### config.mk
export PLATFORM = asap7
export DESIGN_NAME = intdiv_seq
export DESIGN_NICKNAME = d
export VERILOG_FILES = /design/src/rtl/intdiv_seq.sv
export SDC_FILE = /design/constraint.sdc
export NUM_CORES = 1
export LEC_CHECK = 0
export ABC_AREA = 1
export CORE_ASPECT_RATIO = 0.7
export CORE_MARGIN = 0.75
export CORE_UTILIZATION = 69
export CORNER = TC
export DETAILED_ROUTE_END_ITERATION = 16
export DONT_BUFFER_PORTS = 1
export HOLD_SLACK_MARGIN = 2.0
export PLACE_DENSITY = 0.88
export SKIP_LAST_GASP = 1
export SYNTH_ARGS = -nofsm -noshare
export SYNTH_HDL_FRONTEND = slang
export SYNTH_SLANG_ARGS = --single-unit
### constraint.sdc
# times in ps, capacitances in fF
create_clock -name clk -period 581 [get_ports clk]
set_input_delay 58.1 -clock clk [delete_from_list [all_inputs] [get_ports clk]]
set_output_delay 58.1 -clock clk [all_outputs]
set_load 3 [all_outputs]
### src/rtl/intdiv_seq.sv
// Sequential signed divider, non-restoring, one quotient digit per cycle.
// Ports: clk, rst (sync, active-high), start, dividend, divisor in;
//   busy, done (1-cycle pulse), quot, rem, ovf, dbz out (all registered).
module intdiv_seq #(
  parameter int WIDTH = 5
) (
  input  logic             clk,
  input  logic             rst,
  input  logic             start,
  input  logic [WIDTH-1:0] dividend,
  input  logic [WIDTH-1:0] divisor,
  output logic             busy,
  output logic             done,
  output logic [WIDTH-1:0] quot,
  output logic [WIDTH-1:0] rem,
  output logic             ovf,
  output logic             dbz
);

  localparam int CW = (WIDTH > 1) ? $clog2(WIDTH) : 1;
  localparam int RW = WIDTH + 2;

  typedef enum logic [1:0] {
    IDLE,
    ITER,
    CONV
  } state_t;

  state_t           state_q;
  logic [WIDTH-1:0] a_q;
  logic [WIDTH-1:0] b_q;
  logic [WIDTH-1:0] dvd_q;
  logic             sa_q;
  logic             sb_q;
  logic             zdiv_q;
  logic [WIDTH-1:0] p_q;
  logic [WIDTH-1:0] n_q;
  logic [RW-1:0]    r_q;
  logic [CW-1:0]    cnt_q;
  logic             busy_q;
  logic             done_q;
  logic [WIDTH-1:0] quot_q;
  logic [WIDTH-1:0] rem_q;
  logic             ovf_q;
  logic             dbz_q;

  logic [WIDTH-1:0] a_abs_d;
  logic [WIDTH-1:0] b_abs_d;
  logic [RW-1:0]    b_ext;
  logic [RW-1:0]    r_sh_d;
  logic [RW-1:0]    r_d;
  logic             corr;
  logic [RW-1:0]    r_fix_d;
  logic [WIDTH:0]   pn_d;
  logic [WIDTH:0]   np_d;
  logic [WIDTH:0]   corr_ext;
  logic [WIDTH:0]   q_d;
  logic [WIDTH-1:0] rmag_d;
  logic [WIDTH-1:0] rem_d;
  logic             ovf_d;

  // Magnitudes as unsigned; most-negative maps to 2^(WIDTH-1).
  assign a_abs_d = dividend[WIDTH-1] ? -dividend : dividend;
  assign b_abs_d = divisor[WIDTH-1]  ? -divisor  : divisor;

  assign b_ext  = {2'b00, b_q};
  assign r_sh_d = {r_q[RW-2:0], a_q[cnt_q]};
  assign r_d    = r_q[RW-1] ? r_sh_d + b_ext
                            : r_sh_d - b_ext;

  assign corr    = r_q[RW-1];
  assign r_fix_d = corr ? r_q + b_ext : r_q;
  assign rmag_d  = r_fix_d[WIDTH-1:0];
  assign rem_d   = sa_q ? -rmag_d : rmag_d;

  // Negative results use N-P so the correction becomes +1.
  assign pn_d     = {1'b0, p_q} - {1'b0, n_q};
  assign np_d     = {1'b0, n_q} - {1'b0, p_q};
  assign corr_ext = {{WIDTH{1'b0}}, corr};
  assign q_d      = (sa_q ^ sb_q) ? np_d + corr_ext
                                  : pn_d - corr_ext;
  assign ovf_d    = q_d[WIDTH] ^ q_d[WIDTH-1];

  always_ff @(posedge clk) begin
    if (rst) begin
      state_q <= IDLE;
      a_q     <= '0;
      b_q     <= '0;
      dvd_q   <= '0;
      sa_q    <= 1'b0;
      sb_q    <= 1'b0;
      zdiv_q  <= 1'b0;
      p_q     <= '0;
      n_q     <= '0;
      r_q     <= '0;
      cnt_q   <= '0;
      busy_q  <= 1'b0;
      done_q  <= 1'b0;
      quot_q  <= '0;
      rem_q   <= '0;
      ovf_q   <= 1'b0;
      dbz_q   <= 1'b0;
    end else begin
      unique case (state_q)
        IDLE: begin
          done_q <= 1'b0;
          if (start) begin
            a_q    <= a_abs_d;
            b_q    <= b_abs_d;
            dvd_q  <= dividend;
            sa_q   <= dividend[WIDTH-1];
            sb_q   <= divisor[WIDTH-1];
            zdiv_q <= (divisor == '0);
            p_q    <= '0;
            n_q    <= '0;
            r_q    <= '0;
            cnt_q  <= CW'(WIDTH - 1);
            busy_q <= 1'b1;
            state_q <= (divisor == '0) ? CONV : ITER;
          end
        end
        ITER: begin
          r_q <= r_d;
          if (r_q[RW-1]) n_q[cnt_q] <= 1'b1;
          else           p_q[cnt_q] <= 1'b1;
          if (cnt_q == '0) state_q <= CONV;
          else             cnt_q   <= cnt_q - 1'b1;
        end
        CONV: begin
          if (zdiv_q) begin
            quot_q <= '1;
            rem_q  <= dvd_q;
            ovf_q  <= 1'b0;
            dbz_q  <= 1'b1;
          end else begin
            quot_q <= q_d[WIDTH-1:0];
            rem_q  <= rem_d;
            ovf_q  <= ovf_d;
            dbz_q  <= 1'b0;
          end
          busy_q  <= 1'b0;
          done_q  <= 1'b1;
          state_q <= IDLE;
        end
        default: state_q <= IDLE;
      endcase
    end
  end

  assign busy = busy_q;
  assign done = done_q;
  assign quot = quot_q;
  assign rem  = rem_q;
  assign ovf  = ovf_q;
  assign dbz  = dbz_q;

endmodule

==> impl_metrics.py, run 1 <==
metrics = {
    "run_status": {
        "outcome": "complete, no violations",
    },
    "drt": {
        "drt_wl_total_um": 967,
        "drc": 0,
        "wl_m2_um": 374,
        "wl_m4_um": 159,
        "vias": 3711,
        "m3WireLength_um": 424,
        "avgRoutedWirePerCell_um": 1.896,
        "ant_nets": 0,
        "firstDrtPassIters": 4,
        "vias_per_cell": 7.276,
        "drtIter0Drc": 92,
    },
    "job": {
        "maxCapViolations": 0,
    },
    "grt": {
        "use_m2": 0.2990,
        "grt_busiest_layer": "M2",
        "grtUsagem4": 0.03288,
        "grt.total_usage": 0.1141,
        "grt_max_degree": 30,
        "grt-ovfl-total": 0,
        "grt_pass1_wl_um": 1596,
        "grtUsagem3": 0.2060,
        "grt_pass1_vias": 3389,
    },
    "clocking": {
        "cts_tree": "done",
        "root_buffer": "BUFx2",
        "cts_buffers": 5,
        "clkLatencyLatePin_ps": 59,
        "cts_hold_buf": 6,
        "htreeDepth": 2,
        "cts_setup_buffers": 0,
        "clk_pin_slew_ps": 46,
        "clockBufferDepth": 2,
        "clock_sinks": 52,
        "cts-resized-gates": 0,
    },
    "power_and_ir_drop": {
        "power_leakage_nw": 48.01,
        "ir_worst_vdd_mv": 2.622,
        "p_per_area_nw_per_um2": 6521,
    },
    "logic_synthesis": {
        "synth_area_leaders": "DFFHQNx1, AOI21x1, NOR2x1, INVx1, AO21x1",
        "synth_most_common_cell": "INVx1",
        "synth_common_cells": "INVx1, DFFHQNx1, NOR2x1, AO21x1, NAND2x1",
        "synthFlopType": "DFFHQNx1",
        "synthCells": 459,
        "ys.warnings.count": 1,
        "ys_seq_elements": 52,
        "postSynthAreaPerCell_um2": 0.1192,
        "synth_fp_nets": 479,
        "yosysTopAreaCellShare": 0.2771,
        "netlist-cell-type-count": 40,
        "ys_async_sr_fraction": 0,
        "netlist_area_um2": 54.72,
        "ys_seq_area_frac": 0.2771,
        "yosysTopAreaCell": "DFFHQNx1",
    },
    "sta": {
        "hold_viol_final": 0,
        "setup_viol": 0,
        "worst_slew_pin_slew_ps": 195.1,
        "relSlewSlack": 0.3903,
        "rsz0062_at_grt": "false",
        "setup_tns_ps": 0,
        "finalMaxSlewViolations": 0,
        "layout_setup_ws_ps": 160.5,
        "clock_skew_ps": 6.944,
        "period_needed_ps": 420.5,
        "fmax_mhz": 2378,
        "fin_crit_sh": 0.7237,
        "holdWs_ps": 6.489,
    },
    "layout": {
        "areaGrowthSynthToFinish_pct": 1.918,
        "nNetsFinal": 475,
        "antenna_cells": 0,
        "drive_above_1_share": 0.2281,
        "instances_no_fill": 510,
    },
    "worst_setup_path": {
        "crit_arrival_ps": 464,
        "end_kind": "flip-flop",
        "startpoint_type": "flip-flop",
        "crit_fanout": 6,
        "critical_path_class": "flip-flop to flip-flop",
        "required_ps": 625,
    },
    "placed_design": {
        "io_buffer_count": 0,
        "finalWeightedCongestion": 0.5870,
        "pre_cts_ws_ps": 172.1,
        "dpl.hpwl_um": 772.1,
        "placed_cells": 496,
    },
    "die": {
        "io_pins": 27,
        "die_w_um": 12.14,
        "die_h_um": 8.950,
        "core_um2": 77.16,
        "die_area_um2": 108.7,
        "rows": 27,
        "start_util": 0.7092,
    },
    "min_path": {
        "min_path_type": "input port to flip-flop",
    },
}
==> cell families after synthesis <==
group,count (synthesis),synth area share
adders and majority gates,7,0.02611
and+or+nand+nor,129,0.2268
AOI/OAI and AO/OA,149,0.2974
xor gates and xnor gates,23,0.06848
DFF,52,0.2771
buffers and inverters,99,0.1042
==> worst paths after layout <==
| kind | slack, ps | from | to | cells after the start |
|---|---|---|---|---|
| worst max-delay path | 161 | cnt_q[0] | r_q[6] | 15 |
| worst min-delay path | 6 | dividend[2] | a_q[2] | 2 |
| worst max register to register | 161 | cnt_q[0] | r_q[6] | 15 |
| worst min register to register | 62 | quot[2] | quot[2] | 1 |
==> where the power goes <==
group | leakage [nW] | internal [mW] | switching (mW) | total [mW]
sequential | 11.6 | 0.123 | 0.0143 | 0.137
combinational | 35.3 | 0.0690 | 0.0984 | 0.167
clock | 1.09 | 0.0263 | 0.0329 | 0.0592
total | 48.0 | 0.218 | 0.146 | 0.364
==> state kept, by name (all words and copies together) (netlist names) <==
signal and flops:
dvd_q 4, ovf 1, dbz 1, state_q 2, rem 5, b_q 5, a_q 5, zdiv_q 1
cnt_q 3, done 1, r_q 7, n_q 5, sb_q 1, quot 5, p_q 5, busy 1
==> critical path: stages (launching register included) <==
cell and delay, ps:
DFFHQNx1 78, INVx1 30, NAND2x1 27, OA22x2 32, AOI21x1 10, AO21x1 29, NAND2x1 20, FAx1 40
AND2x2 37, OAI21x1 16, INVx1 13, AOI21x1 17, OAI21x1 13, AOI21x1 15, OAI21x1 11, AOI21x1 15
==> placed cells by master (no fill, tap or decap), types with 2 or more instances in the layout <==
cell type,instances
OR2x2,2
NAND2x1,36
AND3x1,11
AND2x2,17
OA21x2,30
INVx1,77
AOI21x1,35
XOR2x1,4
AO32x1,6
NAND2x2,3
BUFx2,11
AO21x1,36
AO22x1,6
OA211x2,7
BUFx10,2
NOR2x2,3
INVx4,2
DFFHQNx1,52
AOI221x1,2
OAI21x1,23
XOR2x2,15
OA22x2,2
NAND3x1,7
FAx1,7
XNOR2x2,4
OR3x1,6
NOR2x1,40
==> stage by stage <==
stage               cell area [µm²]  total power [mW]  utilization
floorplan                     54.72            0.2988            -
global placement              54.44            0.3041       0.7056
detailed placement            54.44            0.3074       0.7056
CTS                           55.77            0.3634       0.7228
global route                  55.77            0.3763       0.7228
finish                        55.77            0.3637       0.7228
==> area by class of cell <==
class	instances	area (µm²)
multi-input combinational	308	33.85
fill	391	21.39
sequential	52	15.16
inverter	81	3.762
tap	54	1.575
clock buffer	8	0.8894
timing repair buffer	7	0.5249
==> per-layer routing <==
| metal | share of wire | up-vias |
|---|---|---|
| M7 | 0 | - |
| M6 | 0 | 0 |
| M5 | 0.010 | 0 |
| M4 | 0.16 | 13 |
| M3 | 0.44 | 266 |
| M2 | 0.39 | 1973 |
| M1 | - | 1459 |
Power figures use the tool's default switching activity.
==> run 2: changes to the inputs <==
--- a/config.mk
+++ b/config.mk
@@ -8,12 +8,12 @@
 export ABC_AREA = 1
 export CORE_ASPECT_RATIO = 0.7
 export CORE_MARGIN = 0.75
-export CORE_UTILIZATION = 69
+export CORE_UTILIZATION = 64
 export CORNER = TC
 export DETAILED_ROUTE_END_ITERATION = 16
 export DONT_BUFFER_PORTS = 1
 export HOLD_SLACK_MARGIN = 2.0
-export PLACE_DENSITY = 0.88
+export PLACE_DENSITY = 0.82
 export SKIP_LAST_GASP = 1
 export SYNTH_ARGS = -nofsm -noshare
 export SYNTH_HDL_FRONTEND = slang
==> constraint.sdc (replaced) <==
# times in ps, capacitances in fF
create_clock -name clk -period 400 [get_ports clk]
set_input_delay 40 -clock clk [delete_from_list [all_inputs] [get_ports clk]]
set_output_delay 40 -clock clk [all_outputs]
set_load 3 [all_outputs]
==> run 2 against run 1 <==
Hold slack worse by 2.0 ps. Wire length is 0.93% higher. Total power is 50% higher. Sequential power is 44% higher. Critical path depth is 1 lower. Final cell count is 2.7% higher. Maximum frequency is 7.5% higher. Utilization is 3.9 points lower. Count of clock-buffer cells in the layout stayed put.
==> impl_metrics.py, run 2 (synthesized netlist as in run 1, its figures left out) <==
metrics = {
    "layout": {
        "fin_util": 0.6840,
        "nNetsFinal": 487,
        "drive_above_1_share": 0.2500,
        "largest_register_ffs": 7,
        "instances_no_fill": 524,
        "layout_common_cells": "INVx1, DFFHQNx1, NOR2x1, NAND2x1, AO21x1",
        "fillers": 440,
        "regMostFlops": "r_q",
        "final_common_cell": "INVx1",
        "final_area_um2": 56.96,
        "areaGrowthSynthToFinish_pct": 4.103,
        "antenna_cells": 0,
    },
    "worst_setup_path": {
        "reg2reg_from": "cnt_q[1]",
        "timing.rr.end": "r_q[6]",
        "critical_path_class": "flip-flop to flip-flop",
        "required_ps": 445,
        "r2r_slack_ps": 9,
        "crit_start": "cnt_q[1]",
        "end_kind": "flip-flop",
        "endpoint": "r_q[6]",
        "startpoint_type": "flip-flop",
        "crit_fanout": 6,
        "rr_worst_depth": 14,
        "crit_arrival_ps": 437,
    },
    "run_status": {
        "outcome": "complete, no violations",
    },
    "sta": {
        "period_needed_ps": 391.2,
        "fmax_mhz": 2556,
        "holdWs_ps": 4.478,
        "setup_viol": 0,
        "fin_crit_sh": 0.9779,
        "rsz0062_at_grt": "true",
        "clock_skew_ps": 4.496,
        "setup_tns_ps": 0,
        "worst_slew_pin_slew_ps": 192.3,
        "hold_viol_final": 0,
        "layout_setup_ws_ps": 8.831,
        "relSlewSlack": 0.3991,
        "finalMaxSlewViolations": 0,
    },
    "clocking": {
        "clkLatencyLatePin_ps": 59,
        "root_buffer": "BUFx4",
        "clk_pin_slew_ps": 27,
        "cts_setup_buffers": 0,
        "clock_sinks": 52,
        "cts_tree": "done",
        "htreeDepth": 2,
        "clockBufferDepth": 2,
        "cts_buffers": 5,
    },
    "grt": {
        "grt_max_degree": 30,
        "grt.total_usage": 0.1047,
        "grt_pass1_wl_um": 1592,
        "grt-ovfl-total": 0,
        "grt_pass1_vias": 3380,
    },
    "power_and_ir_drop": {
        "p_sw_frac": 0.3913,
        "combPwrFrac": 0.462,
        "power_leakage_nw": 49.71,
        "power_mw": 0.5446,
        "p_per_area_nw_per_um2": 9561,
        "p_int_mw": 0.3315,
        "p_sw_mw": 0.2131,
        "ir_worst_vdd_mv": 6.069,
        "seqPwrFrac": 0.361,
        "clock_power_share": 0.177,
    },
    "drt": {
        "vias_per_cell": 7.168,
        "firstDrtPassIters": 3,
        "drtIter0Drc": 67,
        "drc": 0,
        "ant_nets": 0,
        "drt_wl_total_um": 976,
        "avgRoutedWirePerCell_um": 1.863,
        "vias": 3756,
    },
    "die": {
        "rows": 28,
        "die_h_um": 9.236,
        "core_um2": 83.28,
        "die_w_um": 12.55,
        "io_pins": 27,
        "start_util": 0.6570,
        "die_area_um2": 115.9,
    },
    "placed_design": {
        "placed_cell_area_um2": 55.11,
        "io_buffer_count": 0,
        "placed_cells": 505,
        "dpl.hpwl_um": 788.6,
        "pre_cts_ws_ps": 10.75,
        "finalWeightedCongestion": 0.6167,
    },
    "min_path": {
        "min_path_type": "input port to flip-flop",
        "whs_path_depth": 2,
    },
    "job": {
        "maxCapViolations": 0,
    },
}
==> run 2: changes by cell type in the layout (fill, tap and decap cells not counted), sizes merged <==
cell and delta:
BUF +12
==> run 2: repair_timing <==
action | in CTS | in global routing
endpoints found under the hold margin | 20 | 3
setup endpoints to repair | 0 | 2
resized for setup | 0 | 1
hold buffers | 8 | 3
==> run 2: power groups by stage <==
| stage | Sequential, mW | Combinational [mW] | Clock, mW |
|---|---|---|---|
| after floorplan | 0.198 | 0.236 | 0 |
| after global placement | 0.203 | 0.244 | 0 |
| after detailed placement | 0.203 | 0.247 | 0 |
| after CTS | 0.196 | 0.251 | 0.0973 |
| after global routing | 0.198 | 0.264 | 0.102 |
| final | 0.197 | 0.252 | 0.0964 |
==> run 2: final cells by class <==
| class | instances | area, µm² | share of cell area |
|---|---|---|---|
| Multi-Input combinational cell | 308 | 33.85 | 0.5943 |
| Tap cell | 56 | 1.633 | 0.02867 |
| Sequential cell | 52 | 15.18 | 0.2664 |
| Clock buffer | 8 | 1.035 | 0.01817 |
| Timing Repair Buffer | 19 | 1.502 | 0.02636 |
| Inverter | 81 | 3.762 | 0.06604 |
==> run 2: how the worst min path moves through the flow <==
stage                      from       end
floorplan           dividend[0]    a_q[0]
global placement            rst    rem[4]
detailed placement          rst    rem[4]
CTS                 dividend[4]    a_q[1]
global route        dividend[1]  dvd_q[1]
finish              dividend[1]  dvd_q[1]
==> run 2: layer usage <==
| layer | GRT usage | vias up | routed length (µm) |
|---|---|---|---|
| M2 | 0.2859 | 2043 | 411 |
| M7 | 0 | - | 0 |
| M4 | 0.02771 | 12 | 127 |
| M5 | 0.01400 | 0 | 6 |
| M6 | 0 | 0 | 0 |
| M3 | 0.1815 | 218 | 431 |
| M1 | - | 1483 | - |
==> run 2: critical path: stages (launching register included) <==
cell      delay [ps]
DFFHQNx2          78
NAND2x1           31
OA22x2            31
AOI21x1           10
AO21x1            28
NAND2x1           21
FAx1              40
AND2x2            37
OAI21x1           17
INVx1             13
AOI21x1           17
OAI21x1           13
AOI21x1           16
OAI21x1           12
AOI21x1           14
==> run 3: changes to the inputs <==
--- a/config.mk
+++ b/config.mk
@@ -5,15 +5,13 @@
 export SDC_FILE = /design/constraint.sdc
 export NUM_CORES = 1
 export LEC_CHECK = 0
-export ABC_AREA = 1
 export CORE_ASPECT_RATIO = 0.7
 export CORE_MARGIN = 0.75
-export CORE_UTILIZATION = 64
+export CORE_UTILIZATION = 35
 export CORNER = TC
 export DETAILED_ROUTE_END_ITERATION = 16
 export DONT_BUFFER_PORTS = 1
 export HOLD_SLACK_MARGIN = 2.0
-export PLACE_DENSITY = 0.82
 export SKIP_LAST_GASP = 1
 export SYNTH_ARGS = -nofsm -noshare
 export SYNTH_HDL_FRONTEND = slang
==> run 3 against run 2 <==
Critical path depth fell by 4. Final area fell by 5.1%. First-iteration DRC count rose by 19%. Non-clock buffer count rose by 5. Highest routed layer unchanged. Worst setup slack improved by 8.7 ps. Clock skew fell by 0.64 ps. Combinational power fell by 44%. Maximum frequency rose by 2.3%. Flip-flop and latch count did not move. Via count fell by 6.2%. Global-route usage fell by 3.9 points. Utilization fell by 31 points.
==> impl_metrics.py, run 3 <==
metrics = {
    "run_status": {
        "outcome": "complete, no violations",
    },
    "clocking": {
        "htreeDepth": 2,
        "clock_sinks": 52,
        "clk_pin_slew_ps": 31,
        "cts_hold_buf": 10,
        "cts_setup_buffers": 0,
        "cts_buffers": 5,
        "clockBufferDepth": 2,
        "root_buffer": "BUFx4",
        "clkLatencyLatePin_ps": 61,
        "cts-resized-gates": 0,
        "cts_tree": "done",
    },
    "power_and_ir_drop": {
        "seqPwrFrac": 0.439,
        "ir_worst_vdd_mv": 1.725,
        "p_sw_frac": 0.3241,
        "clock_power_share": 0.216,
        "power_leakage_nw": 48.15,
        "p_per_area_nw_per_um2": 7571,
        "combPwrFrac": 0.345,
        "p_sw_mw": 0.1326,
        "p_int_mw": 0.2765,
    },
    "sta": {
        "setup_viol": 0,
        "worst_slew_pin_slew_ps": 221.0,
        "hold_viol_final": 0,
        "fmax_mhz": 2615,
        "relSlewSlack": 0.3095,
        "finalMaxSlewViolations": 0,
        "clock_skew_ps": 3.860,
        "period_needed_ps": 382.4,
        "setup_tns_ps": 0,
        "fin_crit_sh": 0.9561,
        "rsz0062_at_grt": "false",
    },
    "placed_design": {
        "io_buffer_count": 0,
        "dpl.hpwl_um": 744.3,
        "placed_cells": 471,
        "finalWeightedCongestion": 0.5524,
    },
    "die": {
        "rows": 37,
        "io_pins": 27,
        "die_w_um": 15.89,
        "die_area_um2": 183.8,
        "start_util": 0.3534,
        "core_um2": 143.5,
        "die_h_um": 11.57,
    },
    "logic_synthesis": {
        "ys.warnings.count": 1,
        "netlist-cell-type-count": 38,
        "ys_seq_area_frac": 0.2990,
        "synth_xor_area_frac": 0.1113,
        "synthFlopType": "DFFHQNx1",
        "synth_compound_area_frac": 0.2464,
        "synth-simple-area-share": 0.2223,
        "ys_seq_elements": 52,
        "yosysTopAreaCellShare": 0.2990,
        "postSynthAreaPerCell_um2": 0.1255,
        "synthAdderAreaFrac": 0.04370,
        "synth_comb_area_leader": "compound AO/OA/AOI/OAI gates",
        "synth_common_cells": "DFFHQNx1, INVx1, NAND2x1, XNOR2x2, OR3x1",
        "synth_fp_nets": 424,
        "synthCells": 404,
        "netlist_area_um2": 50.71,
        "synth_most_common_cell": "DFFHQNx1",
        "ys_async_sr_fraction": 0,
        "yosysTopAreaCell": "DFFHQNx1",
        "synth_area_leaders": "DFFHQNx1, XNOR2x2, NAND2x1, OA211x2, OA21x2",
    },
    "grt": {
        "grt_max_degree": 34,
        "grt.total_usage": 0.06573,
        "grt_pass1_wl_um": 1538,
        "grt_pass1_vias": 3076,
        "grt-ovfl-total": 0,
    },
    "drt": {
        "vias": 3522,
        "drc": 0,
        "drtIter0Drc": 80,
        "vias_per_cell": 7.202,
        "wl_m2_um": 485,
        "wl_m4_um": 102,
        "m3WireLength_um": 383,
        "dr.max_layer_used": "M5",
        "avgRoutedWirePerCell_um": 2.006,
        "firstDrtPassIters": 3,
        "drt_wl_total_um": 981,
        "ant_nets": 0,
    },
    "layout": {
        "nNetsFinal": 434,
        "areaGrowthSynthToFinish_pct": 6.585,
        "drive_above_1_share": 0.3614,
        "largest_register_ffs": 7,
        "regMostFlops": "r_q",
        "layout_common_cells": "DFFHQNx1, INVx1, NAND2x1, XNOR2x2, OR3x1",
        "fin_util": 0.3767,
        "instances_no_fill": 489,
        "final_common_cell": "DFFHQNx1",
        "antenna_cells": 0,
    },
    "worst_setup_path": {
        "critPathMaxStageDelay_ps": 62,
        "required_ps": 457,
        "critical_path_class": "flip-flop to flip-flop",
        "slowest_stage": "DFFHQNx1",
        "crit_chain": "INVx1, FAx1, FAx1, XNOR2x2, AND2x2, XNOR2x2, OA31x2, XOR2x2, OR3x1, AO32x1",
        "startpoint_type": "flip-flop",
        "end_kind": "flip-flop",
        "crit_arrival_ps": 439,
        "crit_fanout": 3,
    },
    "min_path": {
        "min_path_type": "input port to flip-flop",
    },
    "job": {
        "maxCapViolations": 0,
    },
}
## run 3: path summary, 6_finish.rpt
| path | start | to | slack, ps | cells after the start |
|---|---|---|---|---|
| setup / recovery | r_q[1] | rem[4] | 18 | 10 |
| hold / removal | dividend[2] | dvd_q[2] | 7 | 2 |
| setup reg to reg | r_q[1] | rem[4] | 18 | 10 |
| hold reg to reg | n_q[0] | n_q[0] | 56 | 1 |
## run 3: cell type report
class / count / area, µm²
sequential: 52 / 15.16
multi-input combinational: 279 / 31.62
fill: 703 / 89.45
tap: 74 / 2.158
inverter: 52 / 2.289
clock inverter: 1 / 0.07290
clock buffer: 7 / 0.7873
timing repair buffer: 24 / 1.954
## run 3: metrics by stage
step,total power [mW],setup slack [ps],hold WS [ps],instance area [µm²]
6_report,0.4092,17.56,6.643,54.05
3_3_place_gp,0.3234,22.84,38.53,52.46
2_1_floorplan,0.3125,21.44,51.93,50.71
4_1_cts,0.4103,17.71,6.236,54.05
5_1_grt,0.4226,6.094,4.549,54.05
3_5_place_dp,0.3246,20.80,39.49,52.46
## run 3: kinds of logic (layout without fill, tap and decap cells)
kind of cell,count (synthesis),in the layout
simple gates,124,124
xor+xnor,35,35
flops,52,52
compound gates,107,107
fa+ha+maj,13,13
buf+inv,73,84
## run 3: power by group through the flow
stage	logic, mW	clock network (mW)	registers, mW
CTS	0.141	0.0893	0.180
global placement	0.137	0	0.186
floorplan	0.131	0	0.181
global route	0.148	0.0941	0.180
detailed placement	0.138	0	0.186
finish	0.141	0.0885	0.179
## run 3: worst max-delay path: cells and delay by family (launching register included)
| kind | cells | cell delay, ps |
|---|---|---|
| fa+ha+maj | 2 | 75 |
| flops | 1 | 62 |
| xor+xnor | 3 | 102 |
| compound gates | 2 | 57 |
| buf+inv | 1 | 32 |
| simple gates | 2 | 51 |
## run 3: metal layers
layer  GRT usage  up-vias
M4       0.02944        8
M7             0        -
M6             0        0
M2        0.1814     1986
M1             -     1377
M5       0.01040        0
M3        0.1041      151
